### src/rtl/loadstore_unit.sv
// loadstore_unit: MIPS-style byte/half/word loads and stores over a word-addressed
// bus with wait states, little-endian lanes and misalignment detection.
module loadstore_unit (
    input  logic        clk,
    input  logic        rst,
    input  logic        start,
    input  logic [3:0]  op,
    input  logic [31:0] base,
    input  logic [15:0] offset,
    input  logic [31:0] rt_data,
    output logic [31:0] mem_address,
    output logic        mem_read,
    output logic        mem_write,
    output logic [3:0]  mem_byteenable,
    output logic [31:0] mem_writedata,
    input  logic [31:0] mem_readdata,
    input  logic        mem_waitrequest,
    output logic        write_enable_ld,
    output logic [31:0] write_data_ld,
    output logic [3:0]  byteenable_ld,
    output logic        busy,
    output logic        done,
    output logic        addr_error
);
    typedef enum logic [1:0] {IDLE, ACCESS, WB, FIN} state_t;

    state_t      r_state, w_next;
    logic [31:0] r_eff, r_rt, r_rdata;
    logic [3:0]  r_op;
    logic        r_err;
    logic [31:0] w_eff;
    logic        w_is_ld, w_is_st, w_mis, w_r_ld, w_r_st;
    logic [1:0]  w_k;
    logic [7:0]  w_byte;
    logic [15:0] w_half;

    assign w_eff   = base + {{16{offset[15]}}, offset};
    assign w_is_ld = op <= 4'd6;
    assign w_is_st = op == 4'd8 || op == 4'd9 || op == 4'd11;
    assign w_mis   = ((op == 4'd1 || op == 4'd5 || op == 4'd9) && w_eff[0]) ||
                     ((op == 4'd3 || op == 4'd11) && w_eff[1:0] != 2'd0);
    assign w_r_ld  = r_op <= 4'd6;
    assign w_r_st  = r_op == 4'd8 || r_op == 4'd9 || r_op == 4'd11;
    assign w_k     = r_eff[1:0];
    assign w_byte  = w_k == 2'd0 ? r_rdata[7:0] : w_k == 2'd1 ? r_rdata[15:8] :
                     w_k == 2'd2 ? r_rdata[23:16] : r_rdata[31:24];
    assign w_half  = w_k[1] ? r_rdata[31:16] : r_rdata[15:0];

    always_ff @(posedge clk) begin
        if (rst) begin
            r_state <= IDLE;
            r_eff   <= '0;
            r_op    <= '0;
            r_rt    <= '0;
            r_rdata <= '0;
            r_err   <= 1'b0;
        end else begin
            r_state <= w_next;
            if (r_state == IDLE && start) begin
                r_eff <= w_eff;
                r_op  <= op;
                r_rt  <= rt_data;
                r_err <= w_mis;
            end
            if (r_state == ACCESS && !mem_waitrequest)
                r_rdata <= mem_readdata;
        end
    end

    always_comb begin
        w_next = r_state;
        case (r_state)
            IDLE:    if (start) w_next = (w_mis || !(w_is_ld || w_is_st)) ? FIN : ACCESS;
            ACCESS:  if (!mem_waitrequest) w_next = w_r_ld ? WB : FIN;
            default: w_next = IDLE;
        endcase
    end

    // Bus side is only live in ACCESS so address/data read 0 whenever idle or reset.
    always_comb begin
        busy            = r_state != IDLE;
        done            = r_state == WB || r_state == FIN;
        addr_error      = r_state == FIN && r_err;
        write_enable_ld = r_state == WB;
        mem_read        = r_state == ACCESS && w_r_ld;
        mem_write       = r_state == ACCESS && w_r_st;
        mem_address     = r_state == ACCESS ? {r_eff[31:2], 2'b00} : 32'd0;
        mem_byteenable  = r_state != ACCESS ? 4'b0000 :
                          r_op == 4'd8 ? 4'b0001 << w_k :
                          r_op == 4'd9 ? (w_k[1] ? 4'b1100 : 4'b0011) : 4'b1111;
        mem_writedata   = !mem_write ? 32'd0 :
                          r_op == 4'd8 ? {4{r_rt[7:0]}} :
                          r_op == 4'd9 ? {2{r_rt[15:0]}} : r_rt;
        byteenable_ld   = r_state != WB ? 4'b0000 :
                          r_op == 4'd2 ? 4'b1111 << ~w_k :
                          r_op == 4'd6 ? 4'b1111 >> w_k : 4'b1111;
        write_data_ld   = '0;
        if (r_state == WB) begin
            case (r_op)
                4'd0:    write_data_ld = {{24{w_byte[7]}}, w_byte};
                4'd4:    write_data_ld = {24'd0, w_byte};
                4'd1:    write_data_ld = {{16{w_half[15]}}, w_half};
                4'd5:    write_data_ld = {16'd0, w_half};
                4'd2:    write_data_ld = r_rdata << {~w_k, 3'b000};
                4'd6:    write_data_ld = r_rdata >> {w_k, 3'b000};
                default: write_data_ld = r_rdata;
            endcase
        end
    end
endmodule
### config.mk
export PLATFORM = asap7
export DESIGN_NAME = loadstore_unit
export DESIGN_NICKNAME = d
export VERILOG_FILES = /design/src/rtl/loadstore_unit.sv
export SDC_FILE = /design/constraint.sdc
export NUM_CORES = 1
export LEC_CHECK = 0
export BUFFER_PORTS_ARGS = -buffer_cell BUFx4_ASAP7_75t_R
export CORE_ASPECT_RATIO = 0.75
export CORE_MARGIN = 2.5
export CORE_UTILIZATION = 50
export CORNER = WC
export DETAILED_ROUTE_END_ITERATION = 12
export PLACE_DENSITY = 0.75
export REMOVE_ABC_BUFFERS = 1
export SYNTH_ARGS = -nofsm -noshare
export SYNTH_HDL_FRONTEND = slang
export SYNTH_SLANG_ARGS = --single-unit
### constraint.sdc
# times in ps, capacitances in fF
create_clock -name clk -period 880 [get_ports clk]
set_input_delay 176 -clock clk [delete_from_list [all_inputs] [get_ports clk]]
set_output_delay 176 -clock clk [all_outputs]
set_load 5 [all_outputs]
==> results.md, run 1 <==
* Synth top area cells: DFFHQNx1 (22%), OA211x2 (12%), BUFx2 (8.9%)
* Critical Path AT at about 670 ps
* Delay-heaviest family, CP: buffers and inverters
* Area share of fa/ha/maj cells after synthesis at 0.00815
* Hold Path End: r_eff[9]
* CTS max path bufs at 2
* Predominant post-synthesis flop cell: DFFHQNx1
* Setup bufs post-CTS at 0
* Via-to-Cell Ratio at approximately 8.2
* Crit Reg-Reg Endpoint: r_rt[24]
* Most frequent cells in the layout: BUFx4 (236), OA211x2 (139), NAND2x1 (105)
* Status: complete, no violations
* CP endpoint kind: output port
* Gpl congestion at 0.603
* Pleak at 2100 nW
* YS warnings at 1
* Core Rows at 52
* Async SR Flop Fraction at 0
* Worst-Margin Slew at between 200 and 250 ps
* Maximum vdd drop at a little over 1000 uV
* Clk pin slew, worst setup/hold paths at a little over 50 ps
* Synth cell types at 49
* Grt ovf at 0
* Post-Place Worst Slack at around 160 ps
* Top-area cell type share of the netlist area at 0.218
* WP buf/inv at 2
* Simple-Gate Fraction of Synth Area at 0.267
* H-tree levels at 3
* CTS tree: built
* Dpl hpwl at approximately 3 mm
* Post-route setup TNS at 0 ps
* Vias in the first global route at between 9000 and 10000
* WL per Instance at between 2 and 3 um
* Total global-route track usage at 0.0932
* Synthesized flop and latch total at just over 100
* Port bufs at between 200 and 250
* Core area at 268 um2
* Sequential fraction of the synthesis area at 0.218
* Critical Path RT at 704 ps
* Fin. Hold Viols at 0
* Post-synthesis xor/xnor area fraction at 0.0669
* Synthesized area at 138 um2
* Post-CTS Hold Fix Bufs at 0
* Synthesized area per cell at approximately 0.12 um2
* Die area at approximately 470 um2
* Pre-antenna DRT Iters at 4
* RSZ-0062 raised after global routing: no
* Crit Reg-Reg Startpoint: r_state[1]
* Gate Count Post-Synth at about 1200
* Worst slew margin at 0.259
* Die Span X at between 20 and 25 um
* Die H at 19.4 um
* Syn-to-layout area delta at 11.2%
* Register-to-Register Path Depth at 4
* # setup viols final at 0
* Total Wirelength at between 3 and 4 mm
* CP peak stage delay at between 100 and 150 ps
* Hold Startpoint: r_eff[9]
* CTS buffer count at 9
* Setup ws final at around 35 ps
* CP Cell Sequence: BUFx2, AND2x2, NAND2x1, OA222x2, OA211x2, NOR2x1, BUFx4
* N_diodes at 0
* First DRT Iteration DRCs at 310
* Share of cells above drive strength 1 at 0.500
* Fin nets at 1377
* Max-cap violation count at 0
* Period minus WS final at ~840 ps
* Power density over the cells at between 2000 and 2500 nW/um2
* Slowest CP cell: DFFHQNx2
* ANT nets after route at 0
* Max Freq at approximately 1.2 GHz
* CTS resizes at 0
* Hold path depth at 2
* Worst Skew at 8.51 ps
* Pins Over Slew Limit at 0
* Largest family of logic cells by synthesized area: compound AO/OA/AOI/OAI gates
* Element type at the critical path start: register
* R2R setup slack at 373 ps
* Effective utilization at floorplan at 0.513
* Filler Cell Count at roughly 1500
* First-pass GRT wire length at approximately 5.6 mm
* Clock Latency Late Sink at between 100 and 150 ps
* CTS sink cnt at slightly above 100
* DRC Markers at 0
* Worst Hold Class: reg -> reg
* Crit share post-route at 0.960
* Crit Path Class: reg -> out
* Compound-cell area share of the yosys netlist at 0.306
* Top-Level Pins at 230
* Root Buffer Master: BUFx4
* Area leader, netlist: DFFHQNx1
* Largest net degree at the start of global routing at 51
* Commonest non-fill, non-tap cell in the layout: BUFx4
* Detailed-route via count at 11221
* Crit-path max FO at 36
## per-layer routing
metal  track usage  wire length (um)
M6               0                 0
M7               0                 0
M5          0.0420               282
M4          0.0422               497
M3           0.157              1530
M2           0.218              1470
## per-stage QoR
step,cell area (um2),utilization,power [mW],std cells,hold WS [ps]
floorplan,123,-,0.247,1002,98.0
global placement,151,0.561,0.285,1349,101
detailed placement,151,0.561,0.286,1349,100
CTS,153,0.571,0.355,1365,101
global route,153,0.571,0.367,1365,105
finish,153,0.571,0.355,1365,101
## state kept, by name (all words and copies together), names as in the netlist
signal / cells
r_eff: 32
r_err: 1
r_op: 4
r_rdata: 32
r_rt: 32
r_state: 2
## worst max path at each step
stage               startpoint           endpoint  slack [ps]  depth (start not counted)
floorplan             r_eff[1]  write_data_ld[16]          19                          7
global placement      r_eff[1]  write_data_ld[23]         173                          7
detailed placement    r_eff[1]  write_data_ld[23]         161                          7
CTS                   r_eff[1]  write_data_ld[23]          36                          7
global route          r_eff[1]  write_data_ld[22]          11                          7
finish                r_eff[1]  write_data_ld[23]          35                          7
## cell type report
type	instances	area (um2)	share of cell area
tie cells	2	0.0875	0.000571
well taps	104	3.03	0.0198
multi-input cells	815	89.3	0.583
clock inverters	4	0.933	0.00609
inverters	82	3.66	0.0239
clock buffers	12	1.63	0.0107
flip-flops and latches	103	30.0	0.196
repair buffers	243	24.5	0.160
## synth_stat cells (9+ instances only)
cell type  instances
OA21x2            28
DFFHQNx1         103
AOI21x1           32
OA222x2            9
XNOR2x2           29
OA211x2          139
AND3x1            23
AND4x1            18
BUFx2            169
XOR2x2            23
AND2x2            57
AO21x1            71
OR3x1             36
NOR2x1            72
NAND2x1          105
AO221x1           23
INVx1             79
OR4x1             15
OR2x2             42
BUFx3             14
## worst register-to-register path, delay by kind of cell (launching register included)
family	cells	stage delay [ps]
AO/OA/AOI/OAI	1	88
AND/OR/NAND/NOR	2	141
buffers and inverters	1	126
flip-flops	1	131
## cell families after synthesis
| family | count (synthesis) |
|---|---|
| other | 1 |
| DFF | 103 |
| and+or+nand+nor | 399 |
| adders and majority gates | 8 |
| AOI/OAI and AO/OA | 351 |
| xor gates and xnor gates | 57 |
| buffers and inverters | 274 |
## where the power goes
| part | internal (mW) | switching (mW) |
|---|---|---|
| logic | 0.0715 | 0.0742 |
| clock network | 0.0313 | 0.0420 |
| registers | 0.124 | 0.00985 |
(Power assumes the default switching activity.)
==> inputs of run 2 (changes only) <==
- CTS_BUF_LIST: not set -> BUFx8_ASAP7_75t_R
==> run 2 against run 1 <==
  * Routed wire length increased by 0.16%
  * Power rose by 0.59%
  * Combinational power barely moved
  * Hold slack improved by 0.084 ps
  * Critical path depth unchanged
  * Via count is essentially flat
  * Fmax up 3.1%
  * Core utilization about the same
  * Critical path type unchanged
==> results.md, run 2 (synthesis results as in run 1) <==
* DRC Markers at 0
* Core area at roughly 270 um2
* Overall power at 357 uW
* Gpl congestion at about 0.6
* Syn-to-layout area delta at 11.3%
* Setup bufs post-CTS at 0
* Detailed-route via count at between 10000 and 15000
* Die area at 468 um2
* Die Span X at roughly 24 um
* DP Area at ~150 um2
* First DRT Iteration DRCs at between 200 and 300
* Fin nets at between 1000 and 1500
* M4 routed WL at ~500 um
* Total global-route track usage at 0.0931
* WL per Instance at between 2 and 3 um
* Post-Place Worst Slack at 161 ps
* Grt peak-use layer: M2
* Setup ws final at between 60 and 70 ps
* M2 GRT Util at 0.218
* Pre-antenna DRT Iters at 4
* Worst Hold Class: reg -> reg
* CTS resizes at 0
* Period minus WS final at approximately 820 ps
* Top-Level Pins at 230
* Status: complete, no violations
* Pins Over Slew Limit at 0
* Effective utilization at floorplan at 0.513
* Worst-Margin Slew at around 240 ps
* Clk pin slew, worst setup/hold paths at approximately 33 ps
* CTS tree: built
* Port bufs at roughly 230
* Element type at the critical path start: register
* CTS max path bufs at 2
* M3 Use GR at 0.157
* CTS buffer count at 9
* Via-to-Cell Ratio at about 8.2
* Max Freq at around 1.2 GHz
* Total Wirelength at about 3.8 mm
* Critical Path RT at just over 700 ps
* Grt M4 use at 0.0417
* # setup viols final at 0
* Vias in the first global route at between 9000 and 10000
* Grt ovf at 0
* Crit share post-route at 0.931
* CTS sink cnt at 103
* Worst Skew at 5.04 ps
* Pleak at around 2100 nW
* Post-route setup TNS at 0 ps
* ANT nets after route at 0
* Die H at ~19 um
* WL M3 at roughly 1.5 mm
* Top flop regs: r_eff: 32 flops, r_rdata: 32 flops, r_rt: 32 flops
* Largest net degree at the start of global routing at between 50 and 60
* Clock Latency Late Sink at 82 ps
* Worst slew margin at 0.251
* CP endpoint kind: output port
* Wl on M2 at about 1.5 mm
* Share of cells above drive strength 1 at 0.500
* Dpl cells at 1349
* Commonest non-fill, non-tap cell in the layout: BUFx4
* RSZ-0062 raised after global routing: no
* Core Rows at 52
* Critical Path AT at 644 ps
* Max-cap violation count at 0
* Fin. Hold Viols at 0
* Most frequent cells in the layout: BUFx4 (227), OA211x2 (139), NAND2x1 (105)
* H-tree levels at 3
* Maximum vdd drop at roughly 1000 uV
* Design area at between 150 and 200 um2
* Crit Path Class: reg -> out
* N_diodes at 0
* Root Buffer Master: BUFx8
* Post-layout util at 0.571
* Crit-path max FO at 36
* Power density over the cells at between 2000 and 2500 nW/um2
* Dpl hpwl at about 3.0 mm
* Post-CTS Hold Fix Bufs at 0
* Final Non-Filler Cells at between 1000 and 1500
* First-pass GRT wire length at 5.56 mm
* R2R setup slack at between 300 and 400 ps
* Hold Slack at 101 ps
run 2: area by class of cell:
class / count / area [um2]
inverters: 82 / 3.66
well taps: 104 / 3.03
clock inverters: 7 / 1.12
fillers: 1483 / 115
flip-flops and latches: 103 / 30.0
multi-input cells: 815 / 89.3
clock buffers: 9 / 1.57
tie cells: 2 / 0.0875
repair buffers: 243 / 24.5
run 2: path summary, 6_finish.rpt:
check | from | endpoint | cells after the start
worst min register to register | r_eff[15] | r_eff[15] | 2
worst min-delay path | r_eff[15] | r_eff[15] | 2
worst max register to register | r_state[1] | r_rt[26] | 5
worst max-delay path | r_eff[1] | write_data_ld[23] | 7
run 2: metal layers:
metal / up-vias / share of wire
M1: 4246 / -
M2: 5988 / 0.39
M3: 830 / 0.41
M4: 165 / 0.13
M5: 2 / 0.074
M6: 0 / 0
M7: - / 0
run 2: worst max-delay path, cell delays in order (launching register included):
cell and delay [ps]:
DFFHQNx2 123, BUFx2 114, AND2x2 76, NAND2x1 53, OA222x2 70, OA211x2 42, NOR2x1 16, BUFx4 60
run 2: report_power, final:
| part | total, mW | internal [mW] | switching [mW] |
|---|---|---|---|
| sequential | 0.135 | 0.125 | 0.00986 |
| clock | 0.0747 | 0.0314 | 0.0432 |
| combinational | 0.148 | 0.0715 | 0.0743 |
==> inputs of run 3 (changes only) <==
- CELL_PAD_IN_SITES_DETAIL_PLACEMENT: not set -> 2
- CELL_PAD_IN_SITES_GLOBAL_PLACEMENT: not set -> 2
- CORE_UTILIZATION: 50 -> 38
- PLACE_DENSITY: 0.75 -> not set
- PLACE_DENSITY_LB_ADDON: not set -> 0.1
==> run 3 against run 2 <==
  * Die area up 24%
  * Clock skew up 0.32 ps
  * Cell area up 0.69%
  * Non-clock buffer count up 2
  * Critical path depth unchanged
  * Power up 2.1%
  * Via count up 0.61%
==> results.md, run 3 (synthesis results as in run 1) <==
* Status: complete, no violations
* Top-Level Pins at 230
* Critical Path RT at slightly above 700 ps
* Maximum vdd drop at around 1200 uV
* Most frequent cells in the layout: BUFx4 (227), OA211x2 (139), NAND2x1 (105)
* ANT nets after route at 0
* Hold Slack at ~100 ps
* Total Wirelength at 4.41 mm
* Die Span X at 27.0 um
* Detailed-route via count at between 10000 and 15000
* Die H at around 21 um
* Hold Startpoint: r_eff[19]
* Setup bufs post-CTS at 0
* Effective utilization at floorplan at 0.388
* Pleak at 2110 nW
* Vias in the first global route at about 10000
* Crit Reg-Reg Startpoint: r_state[1]
* Register-to-Register Path Depth at 6
* Worst-Margin Slew at ~250 ps
* RSZ-0062 raised after global routing: no
* Syn-to-layout area delta at 12.0%
* Dpl hpwl at about 3.4 mm
* Crit share post-route at 0.937
* Via-to-Cell Ratio at roughly 8
* Gpl congestion at between 0.5 and 0.6
* CTS tree: built
* WL per Instance at around 3.2 um
* N_diodes at 0
* Root Buffer Master: BUFx8
* Clock Latency Late Sink at about 85 ps
* H-tree levels at 3
* WL M3 at 1.81 mm
* Hold Path End: r_eff[19]
* Wl on M2 at about 1.8 mm
* Post-layout util at 0.435
* CTS resizes at 0
* Crit Path Class: reg -> out
* Core Rows at 60
* Top flop regs: r_eff: 32 flops, r_rdata: 32 flops, r_rt: 32 flops
* Commonest non-fill, non-tap cell in the layout: BUFx4
* Core area at 355 um2
* Filler Cell Count at roughly 2300
* DRC Markers at 0
* Share of cells above drive strength 1 at 0.501
* Grt ovf at 0
* CP endpoint kind: output port
* Worst slew margin at 0.210
* Critical Path AT at roughly 650 ps
* Max Freq at approximately 1.2 GHz
* CTS buffer count at 9
* Pins Over Slew Limit at 0
* M4 routed WL at 502 um
* Power density over the cells at about 2400 nW/um2
* CTS sink cnt at 103
* Clk pin slew, worst setup/hold paths at 32 ps
* Hold path depth at 2
* Period minus WS final at around 820 ps
* Post-Place Worst Slack at 156 ps
* # setup viols final at 0
* Die area at between 500 and 600 um2
* First-pass GRT wire length at 6.37 mm
* Post-CTS Hold Fix Bufs at 0
* Fin nets at 1379
* Max-cap violation count at 0
* First DRT Iteration DRCs at 348
* Worst Skew at roughly 5.4 ps
* Port bufs at between 200 and 250
* Element type at the critical path start: register
* Overall power at roughly 360 uW
* R2R setup slack at 363 ps
* Setup ws final at ~56 ps
* Post-route setup TNS at 0 ps
* Largest net degree at the start of global routing at 63
* Crit Reg-Reg Endpoint: r_eff[23]
* Crit-path max FO at 16
* Worst Hold Class: reg -> reg
* CTS max path bufs at 2
* Pre-antenna DRT Iters at 4
* Total global-route track usage at 0.0883
* Fin. Hold Viols at 0
run 3: cell count changes in the layout (fill, tap and decap cells not counted), sizes merged:
cell     delta
CKINVDC     +2
INV         -2
BUF         +2
run 3: layout make-up:
type | count | area, um2 | area share
clock buffer | 9 | 1.57 | 0.0102
clock inverter | 7 | 1.55 | 0.0100
inverter | 82 | 3.67 | 0.0238
multi-input combinational | 815 | 89.3 | 0.578
sequential | 103 | 30.0 | 0.195
tap | 120 | 3.50 | 0.0227
tie | 2 | 0.0875 | 0.000567
timing repair buffer | 245 | 24.6 | 0.160
run 3: power breakdown:
group / internal [mW] / switching (mW) / leakage (nW)
Sequential: 0.125 / 0.0100 / 284
Clock: 0.0325 / 0.0471 / 45.3
Combinational: 0.0717 / 0.0765 / 1780
Total: 0.229 / 0.134 / 2110
run 3: worst max-delay path by stage:
| stage | end | slack [ps] | from | cells after the start |
|---|---|---|---|---|
| floorplan | write_data_ld[16] | 19 | r_eff[1] | 7 |
| global placement | write_data_ld[17] | 166 | r_op[1] | 8 |
| detailed placement | write_data_ld[17] | 156 | r_eff[0] | 7 |
| CTS | write_data_ld[17] | 54 | r_eff[0] | 7 |
| global route | write_data_ld[25] | 24 | r_eff[0] | 7 |
| finish | write_data_ld[20] | 56 | r_eff[0] | 7 |
run 3: critical path: stages, from the launching register on:
cell	delay, ps
DFFHQNx1	121
INVx1	101
AO21x2	63
AND4x1	52
OAI21x1	55
OA211x2	96
NOR2x1	17
BUFx4	50
run 3: metrics by stage:
stage	cells	cell area [um2]
6_report	1383	154
5_1_grt	1383	154
4_1_cts	1383	154
3_5_place_dp	1367	151
3_3_place_gp	1367	151
2_1_floorplan	1002	123
run 3: per-layer routing:
| layer | part of all wire | global-route usage | up-vias |
|---|---|---|---|
| M7 | 0 | 0 | - |
| M6 | 0.00091 | 0 | 0 |
| M5 | 0.058 | 0.0315 | 6 |
| M4 | 0.11 | 0.0514 | 171 |
| M3 | 0.41 | 0.151 | 606 |
| M2 | 0.42 | 0.202 | 6268 |
| M1 | - | - | 4249 |
